## src/rtl/serial_add_ctrl_fa_cell.sv

```systemverilog
// fa_cell: combinational 1-bit full adder. The serial adder controller
// reuses this one cell for every bit position of an addition.
module fa_cell (
    output logic s,
    output logic co,
    input  logic x,
    input  logic y,
    input  logic ci
);

    assign s  = x ^ y ^ ci;
    assign co = (x & y) | (ci & (x ^ y));

endmodule

```

## src/rtl/serial_add_ctrl.sv

```systemverilog
// serial_add_ctrl: bit-serial adder sequencer. It adds two WIDTH-bit operands
// plus a carry-in one bit per clock, LSB first, through a single fa_cell.
//
// Handshake: start is sampled only in IDLE. A start seen there at a rising edge
// captures a, b and cin and moves to RUN. busy is high for the whole of RUN.
// done pulses for exactly one cycle (the DONE state) when sum and cout become
// valid. sum and cout then hold until the next accepted start. No request is
// queued: start seen in RUN or DONE is dropped, but a start that is still high
// when IDLE is reached again is accepted at that edge.
module serial_add_ctrl #(
    parameter  int WIDTH = 8,
    localparam int CNT_W = $clog2(WIDTH)
) (
    input  logic             clk,
    input  logic             rst_n,
    input  logic             start,
    input  logic [WIDTH-1:0] a,
    input  logic [WIDTH-1:0] b,
    input  logic             cin,
    output logic             busy,
    output logic             done,
    output logic [WIDTH-1:0] sum,
    output logic             cout
);

    localparam logic [1:0] IDLE = 2'd0;
    localparam logic [1:0] RUN  = 2'd1;
    localparam logic [1:0] DONE = 2'd2;

    // Counter value at which the final (MSB) bit step happens.
    localparam logic [CNT_W-1:0] LAST = CNT_W'(WIDTH - 1);

    logic [1:0]       state;
    logic [WIDTH-1:0] sh_a;
    logic [WIDTH-1:0] sh_b;
    logic             carry;
    logic [CNT_W-1:0] cnt;
    logic [WIDTH-1:0] sum_q;
    logic             cout_q;
    logic             busy_q;
    logic             done_q;

    logic cell_s;
    logic cell_co;

    fa_cell u_fa (
        .s  (cell_s),
        .co (cell_co),
        .x  (sh_a[0]),
        .y  (sh_b[0]),
        .ci (carry)
    );

    // Sequencer: state, datapath shift registers and registered outputs.
    always_ff @(posedge clk or negedge rst_n) begin
        if (!rst_n) begin
            state  <= IDLE;
            sh_a   <= '0;
            sh_b   <= '0;
            carry  <= 1'b0;
            cnt    <= '0;
            sum_q  <= '0;
            cout_q <= 1'b0;
            busy_q <= 1'b0;
            done_q <= 1'b0;
        end else begin
            case (state)
                IDLE: begin
                    done_q <= 1'b0;
                    if (start) begin
                        sh_a   <= a;
                        sh_b   <= b;
                        carry  <= cin;
                        cnt    <= '0;
                        busy_q <= 1'b1;
                        state  <= RUN;
                    end else begin
                        busy_q <= 1'b0;
                    end
                end
                RUN: begin
                    // One bit step: the cell's sum bit enters at the MSB so the
                    // LSB-first results end up in their natural positions.
                    sum_q <= {cell_s, sum_q[WIDTH-1:1]};
                    carry <= cell_co;
                    sh_a  <= {1'b0, sh_a[WIDTH-1:1]};
                    sh_b  <= {1'b0, sh_b[WIDTH-1:1]};
                    if (cnt == LAST) begin
                        // Hold cnt here so it never wraps when WIDTH is a power of two.
                        cout_q <= cell_co;
                        busy_q <= 1'b0;
                        done_q <= 1'b1;
                        state  <= DONE;
                    end else begin
                        cnt <= cnt + 1'b1;
                    end
                end
                DONE: begin
                    done_q <= 1'b0;
                    busy_q <= 1'b0;
                    state  <= IDLE;
                end
                default: begin
                    // Unreachable encoding: recover quietly to IDLE.
                    busy_q <= 1'b0;
                    done_q <= 1'b0;
                    state  <= IDLE;
                end
            endcase
        end
    end

    assign busy = busy_q;
    assign done = done_q;
    assign sum  = sum_q;
    assign cout = cout_q;

endmodule

```

## config.mk

```make
export PLATFORM = asap7
export DESIGN_NAME = serial_add_ctrl
export DESIGN_NICKNAME = d
export VERILOG_FILES = /design/src/rtl/serial_add_ctrl_fa_cell.sv /design/src/rtl/serial_add_ctrl.sv
export SDC_FILE = /design/constraint.sdc
export NUM_CORES = 1
export LEC_CHECK = 0
export BUFFER_PORTS_ARGS = -buffer_cell BUFx4_ASAP7_75t_R
export CAP_MARGIN = 10
export CORE_MARGIN = 1.2
export CORE_UTILIZATION = 55
export CORNER = BC
export DETAILED_ROUTE_END_ITERATION = 16
export GPL_TIMING_DRIVEN = 0
export PLACE_DENSITY = 0.88
export SLEW_MARGIN = 0
export SYNTH_ARGS = -nofsm -noshare
export SYNTH_HDL_FRONTEND = slang
export SYNTH_SLANG_ARGS = --single-unit
```

## constraint.sdc

```tcl
# times in ps, capacitances in fF
create_clock -name clk -period 190 [get_ports clk]
set_input_delay 38 -clock clk [delete_from_list [all_inputs] [get_ports clk]]
set_output_delay 38 -clock clk [all_outputs]
set_load 2 [all_outputs]
```

==> results of run 1 <==
logic make-up after synthesis:
family	share of synthesized area
other	0.00183
adder cells (fa/ha/maj)	0.00853
flip-flops	0.523
AO/OA/AOI/OAI	0.245
buffers and inverters	0.105
AND/OR/NAND/NOR	0.118
registers in the layout (all words and copies together), names as in the netlist:
register and cells:
sh_a 8, cout 1, busy 1, state 2, sum 8, done 1, cnt 3, carry 1
sh_b 8
per-stage QoR:
step	worst slack, ps	hold WS (ps)	utilization	instances
global placement	24.4	38.1	0.733	272
global route	12.9	4.78	0.750	280
floorplan	31.6	21.1	-	196
finish	18.7	6.56	0.750	280
detailed placement	23.3	39.0	0.733	272
CTS	18.5	7.22	0.750	280
cells in the final DEF, fill, tap and decap left out, types with 2 or more instances in the layout:
master	netlist	routed
INVx3	1	2
BUFx6f	2	2
BUFx4	0	30
BUFx3	2	2
BUFx2	7	12
NAND2x1	4	4
OA211x2	16	16
AOI21x1	16	16
OAI21x1	2	2
AO22x1	2	2
OR3x1	24	24
AO21x1	3	3
TIEHIx1	1	33
INVx1	32	32
DFFASRHQNx1	33	33
OA21x2	12	12
report_power, final:
group	internal (mW)	switching, mW
Clock	0.0653	0.0949
Combinational	0.459	0.412
Sequential	0.450	0.0837
Total	0.974	0.591
cell type report:
| cell class | count | area, sq um | share of cell area |
|---|---|---|---|
| sequential | 33 | 12.5 | 0.411 |
| tap | 46 | 1.34 | 0.0441 |
| multi-input combinational | 85 | 8.88 | 0.292 |
| clock inverter | 2 | 0.160 | 0.00527 |
| inverter | 34 | 1.53 | 0.0503 |
| timing repair buffer | 30 | 3.06 | 0.101 |
| clock buffer | 6 | 0.539 | 0.0177 |
| tie | 33 | 1.44 | 0.0474 |
| buffer | 11 | 0.977 | 0.0321 |
per-layer routing:
| layer | track usage | part of all wire |
|---|---|---|
| M5 | 0.0310 | 0.055 |
| M2 | 0.148 | 0.37 |
| M7 | 0 | 0 |
| M4 | 0.0308 | 0.086 |
| M3 | 0.128 | 0.48 |
| M6 | 0 | 0 |
worst register-to-register path, delay by kind of cell (launching register included):
family          cells  stage delay, ps
compound gates      3              64
flops               1              45
buf+inv             3              49
how the worst max path moves through the flow:
stage	start	endpoint	cells after the start
final	state[0]	sh_b[1]	6
after detailed placement	state[0]	sh_b[4]	6
after global placement	state[0]	sh_b[0]	6
after CTS	state[0]	sh_b[4]	6
after global routing	state[0]	sh_b[1]	6
after floorplan	state[0]	cnt[1]	6
==> metrics.md, run 1 <==
| Metric | Value |
|---|---|
| M3 wire length | 200 um |
| Later-pin clock latency in the skew report | 38 ps |
| Initial DRC count | 32 |
| WL M2 | 156 um |
| H-tree Lvls | 2 |
| CP delay by family, top | compound AO/OA/AOI/OAI gates |
| Fin crit share | 0.902 |
| Seq/Total Area, Yosys | 0.523 |
| RSZ-0062 raised after global routing | no |
| HP Class | in2async |
| Core area | 40.6 sq um |
| Die Span Y | 9.00 um |
| GRT overflow | 0 |
| Crit Path Class | reg2reg |
| Slowest Stage Delay on Critical Path | 45 ps |
| Yosys warning total | 1 |
| CTS Buf Count | 5 |
| Post-cts resize count | 0 |
| Worst R2R Start | state[0] |
| Max clock buf depth | 2 |
| Ys flop type | DFFASRHQNx1 |
| Dpl cell area | 29.7 sq um |
| Clock transition at path regs | 24 ps |
| Die W | 9.00 um |
| Pre-antenna DRT Iters | 3 |
| Setup violators final | 0 |
| Max_cap viols | 0 |
| Final Wtd Congestion | 0.507 |
| Post-synthesis instance total | 164 |
| Routed via count | 1,668 |
| Critical-path maximum fanout | 10 |
| WL/cell | 1.49 um |
| Critical-path cell list | BUFx6f, INVx2, OA21x2, BUFx2, OA211x2, AOI21x1 |
| Arrival @ worst endpoint | 196 ps |
| Measured slew at the worst slew-check pin | 61.0 ps |
| Largest net degree at the start of global routing | 34 |
| Die Area | 80.9 sq um |
| Hold buffer count at CTS | 0 |
| Root buffer cell | BUFx2 |
| Bufs and invs on worst path | 3 |
| Distinct cell type count after synthesis | 22 |
| Share of cells above drive strength 1 | 0.342 |
| Tot Pwr | 1.56 mW |
| Fin area | 30.4 sq um |
| Detail Placement HPWL | 313 um |
| Top post-synthesis cells by count | 33 x DFFASRHQNx1, 32 x INVx1, 24 x OR3x1 |
| I/O pin count | 31 |
| Syn Area/Cell | 0.146 sq um |
| Crit path max-delay cell type | DFFASRHQNx1 |
| Post-layout min period | 171 ps |
| GRT Total Usage | 0.0683 |
| Worst Path Required | 215 ps |
| N_diodes | 0 |
| CTS tree | done |
| Drt via density | 5.96 |
| Area Overhead vs Synth | 27.2% |
| Pleak | 14.2 nW |
| Routed Antenna Nets | 0 |
| Max VDD drop | 14.6 mV |
| Dominant cell type by area after synthesis | DFFASRHQNx1 |
| Worst slew margin | 0.809 |
| Synthesis-stage register bit count | 33 |
| WL final | 418 um |
| Fillers | 218 |
| First-pass GRT wire length | 691 um |
| Final hold vios | 0 |
| Final TNS setup | 0 ps |
| Clk_skew | 3.00 ps |
| Port Buffers | 30 |
| Setup bufs post-CTS | 0 |
| Remaining DRCs | 0 |
| CP Capture Type | flip-flop |
| Cell count of the worst reg-to-reg path | 6 |
| Critical Path Start Type | flip-flop |
| Final Max Tran Viols | 0 |
| WL M4 | 36 um |
| CTS Sinks | 33 |
| Async S/R FF share, synth | 1.00 |
| Synth Cell Area | 23.9 sq um |
| Area contributors post-synth | DFFASRHQNx1 52%, OR3x1 8.8%, AOI21x1 7.8% |
| P per Cell Area | 51,400 mW/mm^2 |
| Vias in the first global route | 1,564 |
| Row count | 23 |
| Initial core utilization | 0.590 |
| Outcome | complete, no violations |
| Reg2reg end | sh_b[1] |
| Most common cell in the netlist | DFFASRHQNx1 |
| R2R Setup Slk | 19 ps |
| Max frequency | 5840 MHz |
| Post-synth top area share | 0.523 |
| Fin nets | 254 |
Note: power is estimated with default switching activity, not from simulation.
==> run 2: changes to the inputs <==
Settings changed: CAP_MARGIN 10 to 20, CORE_MARGIN 1.2 to 2, CORE_UTILIZATION 55 to 50, PLACE_DENSITY 0.88 to 0.82.
==> metrics.md, run 2 (synthesized netlist as in run 1, its figures left out) <==
| Metric | Value |
|---|---|
| Die Span Y | 10.9 um (+21%) |
| WL/cell | 1.55 um (+3.9%) |
| Clock share of power | 0.095 (-0.007) |
| Die Area | 119 sq um (+47%) |
| Fillers | 268 (+23%) |
| First-pass GRT wire length | 733 um (+6.1%) |
| Pre-antenna DRT Iters | 3 (unchanged) |
| P per Cell Area | 51,000 mW/mm^2 (-0.76%) |
| Arrival @ worst endpoint | 195 ps (about the same) |
| Fin nets | 254 (unchanged) |
| RSZ-0062 raised after global routing | no |
| N_diodes | 0 (unchanged) |
| Pleak | 14.1 nW (-0.50%) |
| GRT Total Usage | 0.0465 (-0.0218) |
| Port Buffers | 30 (unchanged) |
| Switching Fraction | 0.373 (-0.00473) |
| H-tree Lvls | 2 (unchanged) |
| Area Overhead vs Synth | 27.3% (about the same) |
| Crit Path Class | reg2reg |
| Max VDD drop | 9.56 mV (-35%) |
| Core area | 46.3 sq um (+14%) |
| CTS tree | done |
| Largest net degree at the start of global routing | 34 (unchanged) |
| Post-layout min period | 172 ps (+0.370 ps) |
| Row count | 25 (+8.7%) |
| Drt via density | 5.92 (-0.64%) |
| Clock transition at path regs | 21 ps (-3 ps) |
| Share of cells above drive strength 1 | 0.339 (-0.00282) |
| Final Wtd Congestion | 0.514 (+1.5%) |
| Die W | 10.9 um (+21%) |
| Outcome | complete, no violations |
| Routed Antenna Nets | 0 (unchanged) |
| Clk_skew | 2.84 ps (-0.158 ps) |
| Setup bufs post-CTS | 0 (unchanged) |
| Fin crit share | 0.904 (+0.00195) |
| I/O pin count | 31 (unchanged) |
| Reported net switching power | 580 uW (-1.9%) |
| GRT overflow | 0 (unchanged) |
| Final Max Tran Viols | 0 (unchanged) |
| Final hold vios | 0 (unchanged) |
| HP Class | in2async |
| Comb pwr share | 0.563 (+0.006) |
| Initial core utilization | 0.517 (-0.0728) |
| Detail Placement HPWL | 339 um (+8.3%) |
| Max frequency | 5820 MHz (-0.22%) |
| Critical Path Start Type | flip-flop |
| CP Capture Type | flip-flop |
| CTS Buf Count | 5 (unchanged) |
| Later-pin clock latency in the skew report | 37 ps (about the same) |
| Utilization after layout | 0.658 (-0.0920) |
| Flop pwr share | 0.343 (+0.002) |
| Int Pwr | 975 uW (about the same) |
| CTS Sinks | 33 (unchanged) |
| Root buffer cell | BUFx2 |
| Hold buffer count at CTS | 0 (unchanged) |
| Final TNS setup | 0 ps (unchanged) |
| Max_cap viols | 0 (unchanged) |
| Vias in the first global route | 1,624 (+3.8%) |
| Remaining DRCs | 0 (unchanged) |
| Worst slew margin | 0.786 (-0.0231) |
| Worst Path Required | 213 ps (-2 ps) |
| Critical-path maximum fanout | 10 (unchanged) |
| Setup violators final | 0 (unchanged) |
| WL final | 439 um (+5.0%) |
| Measured slew at the worst slew-check pin | 68.4 ps (+7.40 ps) |
| Most frequent cells in the layout | 33 x DFFASRHQNx1, 33 x TIEHIx1, 32 x INVx1 |
| Routed via count | 1,675 (+0.42%) |
| Post-cts resize count | 0 (unchanged) |
| Initial DRC count | 68 (+110%) |
| Max clock buf depth | 2 (unchanged) |
## run 2: cell types whose count changed in the layout (fill, tap and decap cells not counted), sizes merged
cell	delta
BUF	+1
INV	-2
## run 2: path summary, 6_finish.rpt
| check | from | slack (ps) | cells past startpoint | end |
|---|---|---|---|---|
| max | state[0] | 18 | 6 | sh_a[3] |
| min | rst_n | 5 | 1 | sh_a[5] |
| max reg2reg | state[0] | 18 | 6 | sh_a[3] |
| min reg2reg | sh_a[2] | 39 | 1 | sh_a[2] |
| max in group asynchronous | rst_n | 163 | 1 | sh_a[2] |
| min in group clk | a[7] | 16 | 2 | sh_a[7] |
## run 2: power groups by stage
| stage | clock network [mW] | logic [mW] | registers [mW] |
|---|---|---|---|
| 4_1_cts | 0.149 | 0.879 | 0.533 |
| 2_1_floorplan | 0 | 0.729 | 0.531 |
| 3_3_place_gp | 0 | 0.867 | 0.539 |
| 3_5_place_dp | 0 | 0.877 | 0.542 |
| 5_1_grt | 0.157 | 0.916 | 0.541 |
| 6_report | 0.147 | 0.875 | 0.533 |
## run 2: critical path, stage by stage, from the launching register on
cell         delay, ps
DFFASRHQNx1         44
BUFx6f              17
INVx2                9
OA21x2              22
BUFx2               22
OA211x2             32
AOI21x1             10
## run 2: per-layer routing
metal / track usage / up-vias / wire (um)
M4: 0.0216 / 24 / 42
M5: 0.0277 / 0 / 34
M7: 0 / - / 0
M6: 0 / 0 / 0
M3: 0.0852 / 96 / 202
M2: 0.0953 / 910 / 160
M1: - / 645 / -
## run 2: stage by stage
| step | hold slack, ps | cells | setup slack, ps | area [sq um] | power [mW] |
|---|---|---|---|---|---|
| after floorplan | 21.1 | 196 | 31.6 | 25.3 | 1.26 |
| after global placement | 38.3 | 276 | 23.0 | 29.9 | 1.41 |
| after detailed placement | 38.8 | 276 | 23.2 | 29.9 | 1.42 |
| after CTS | 9.19 | 283 | 19.7 | 30.5 | 1.56 |
| after global routing | 5.50 | 283 | 15.2 | 30.5 | 1.61 |
| final | 5.38 | 283 | 18.3 | 30.5 | 1.55 |
## run 2: area by class of cell
type	count	area [sq um]	area share
flip-flops and latches	33	12.5	0.411
inverters	34	1.53	0.0502
tie cells	33	1.44	0.0474
well taps	50	1.46	0.0478
multi-input cells	85	8.88	0.291
plain buffers	11	0.977	0.0321
repair buffers	30	3.06	0.100
clock buffers	7	0.612	0.0201
==> run 3: changes to the inputs <==
Settings changed: CORE_UTILIZATION 50 to 25, PLACE_DENSITY 0.82 to 0.53.
==> metrics.md, run 3 (synthesized netlist as in run 1, its figures left out) <==
| Metric | Value |
|---|---|
| Outcome | complete, no violations |
| Largest net degree at the start of global routing | 34 (unchanged) |
| Critical Path Start Type | flip-flop |
| Worst Path Required | 214 ps (about the same) |
| Max VDD drop | 8.86 mV (-7.3%) |
| Initial DRC count | 58 (-15%) |
| Int Pwr | 977 uW (+0.23%) |
| First-pass GRT wire length | 768 um (+4.8%) |
| GRT Total Usage | 0.0311 (-0.0154) |
| GRT overflow | 0 (unchanged) |
| Pleak | 14.2 nW (+0.35%) |
| Drt via density | 5.46 (-7.7%) |
| Share of cells above drive strength 1 | 0.342 (+0.00282) |
| Clk_skew | 3.76 ps (+0.923 ps) |
| Flop pwr share | 0.340 (-0.003) |
| HP Class | in2async |
| H-tree Lvls | 2 (unchanged) |
| Fin nets | 254 (unchanged) |
| Most frequent cells in the layout | 33 x DFFASRHQNx1, 33 x TIEHIx1, 32 x INVx1 |
| Switching Fraction | 0.374 (+0.00107) |
| Hold buffer count at CTS | 0 (unchanged) |
| Worst slew margin | 0.797 (+0.0109) |
| Final TNS setup | 0 ps (unchanged) |
| Area Overhead vs Synth | 30.0% |
| CP Capture Type | flip-flop |
| Detail Placement HPWL | 360 um (+6.1%) |
| I/O pin count | 31 (unchanged) |
| Arrival @ worst endpoint | 195 ps (about the same) |
| Post-layout min period | 171 ps (-0.629 ps) |
| Remaining DRCs | 0 (unchanged) |
| Final WS setup | 18.9 ps (+0.629 ps) |
| Max_cap viols | 0 (unchanged) |
| Comb pwr share | 0.559 (-0.004) |
| DP Cell Count | 296 (+7.2%) |
| WL/cell | 1.58 um (+2.0%) |
| Routed via count | 1,661 (-0.84%) |
| Critical-path cell list | BUFx6f, INVx2, OA21x2, BUFx2, OA211x2, AOI21x1 |
| Critical-path maximum fanout | 10 (unchanged) |
| Max frequency | 5850 MHz (+0.37%) |
| Crit Path Class | reg2reg |
| Die Span Y | 13.8 um (+26%) |
| Row count | 35 (+40%) |
| CTS Sinks | 33 (unchanged) |
| Slowest Stage Delay on Critical Path | 44 ps (about the same) |
| Fin crit share | 0.900 (-0.00331) |
| Measured slew at the worst slew-check pin | 64.9 ps (-3.49 ps) |
| Vias in the first global route | 1,505 (-7.3%) |
| Fin area | 31.1 sq um (+2.2%) |
| Crit path max-delay cell type | DFFASRHQNx1 |
| Initial core utilization | 0.261 (-0.257) |
| WL M2 | 226 um (+41%) |
| Routed Antenna Nets | 0 (unchanged) |
| CTS tree | done |
| CTS Buf Count | 5 (unchanged) |
| Final Max Tran Viols | 0 (unchanged) |
| Tot Pwr | 1.56 mW (+0.40%) |
| Final hold vios | 0 (unchanged) |
| Dpl ws | 22.3 ps (-0.863 ps) |
| Port Buffers | 30 (unchanged) |
| Die Area | 190 sq um (+59%) |
| Root buffer cell | BUFx2 |
| Reported net switching power | 584 uW (+0.69%) |
| Max clock buf depth | 2 (unchanged) |
| WL final | 481 um (+9.6%) |
| Clock transition at path regs | 23 ps (+2 ps) |
| Pre-antenna DRT Iters | 4 (+1) |
| Hold_ws | 7.18 ps (+1.80 ps) |
| P per Cell Area | 50,100 mW/mm^2 (-1.7%) |
| N_diodes | 0 (unchanged) |
| RSZ-0062 raised after global routing | no |
| Core area | 91.9 sq um (+98%) |
| Setup bufs post-CTS | 0 (unchanged) |
| Clock share of power | 0.102 (+0.007) |
| WL M4 | 36 um (-14%) |
| Dpl cell area | 30.4 sq um (+2.0%) |
| M3 wire length | 202 um (unchanged) |
| Non-filler instance count after layout | 304 (+7.4%) |
| Post-cts resize count | 0 (unchanged) |
| Utilization after layout | 0.339 (-0.319) |
| Final Wtd Congestion | 0.513 (-0.33%) |
| Later-pin clock latency in the skew report | 38 ps (+2 ps) |
| Die W | 13.8 um (+26%) |
| Setup violators final | 0 (unchanged) |
run 3: cell types whose count changed in the layout (fill, tap and decap cells not counted), sizes merged:
cell and change:
INV +1
run 3: final cells by class:
| class | instances | area [sq um] |
|---|---|---|
| fill | 499 | 60.7 |
| buffer | 11 | 0.977 |
| inverter | 34 | 1.53 |
| clock inverter | 1 | 0.0729 |
| sequential | 33 | 12.5 |
| clock buffer | 7 | 0.612 |
| timing repair buffer | 30 | 3.06 |
| tap | 70 | 2.04 |
| multi-input combinational | 85 | 8.88 |
| tie | 33 | 1.44 |
run 3: final timing paths:
kind	startpoint	to	cells after the start	slack (ps)
worst max register to register	state[0]	sh_a[3]	6	19
min in group clk	a[7]	sh_a[7]	2	15
max in group asynchronous	rst_n	carry	1	162
worst min-delay path	rst_n	sum[0]	1	7
worst max-delay path	state[0]	sh_a[3]	6	19
worst min register to register	sh_b[6]	sh_b[6]	1	39
run 3: per-layer routing:
| metal | up-vias | track usage | part of all wire |
|---|---|---|---|
| M7 | - | 0 | 0 |
| M5 | 0 | 0.00944 | 0.033 |
| M3 | 75 | 0.0515 | 0.42 |
| M1 | 646 | - | - |
| M4 | 17 | 0.0154 | 0.075 |
| M2 | 923 | 0.0772 | 0.47 |
| M6 | 0 | 0 | 0 |
run 3: power groups by stage:
stage | clock network [mW] | registers, mW | logic (mW)
finish | 0.159 | 0.530 | 0.872
global route | 0.170 | 0.538 | 0.916
CTS | 0.161 | 0.531 | 0.881
detailed placement | 0 | 0.540 | 0.880
global placement | 0 | 0.540 | 0.875
floorplan | 0 | 0.531 | 0.729
run 3: critical path, delay by kind of cell, from the launching register on:
kind / cells / cell delay [ps]
flip-flops: 1 / 44
buffers and inverters: 3 / 49
AO/OA/AOI/OAI: 3 / 63
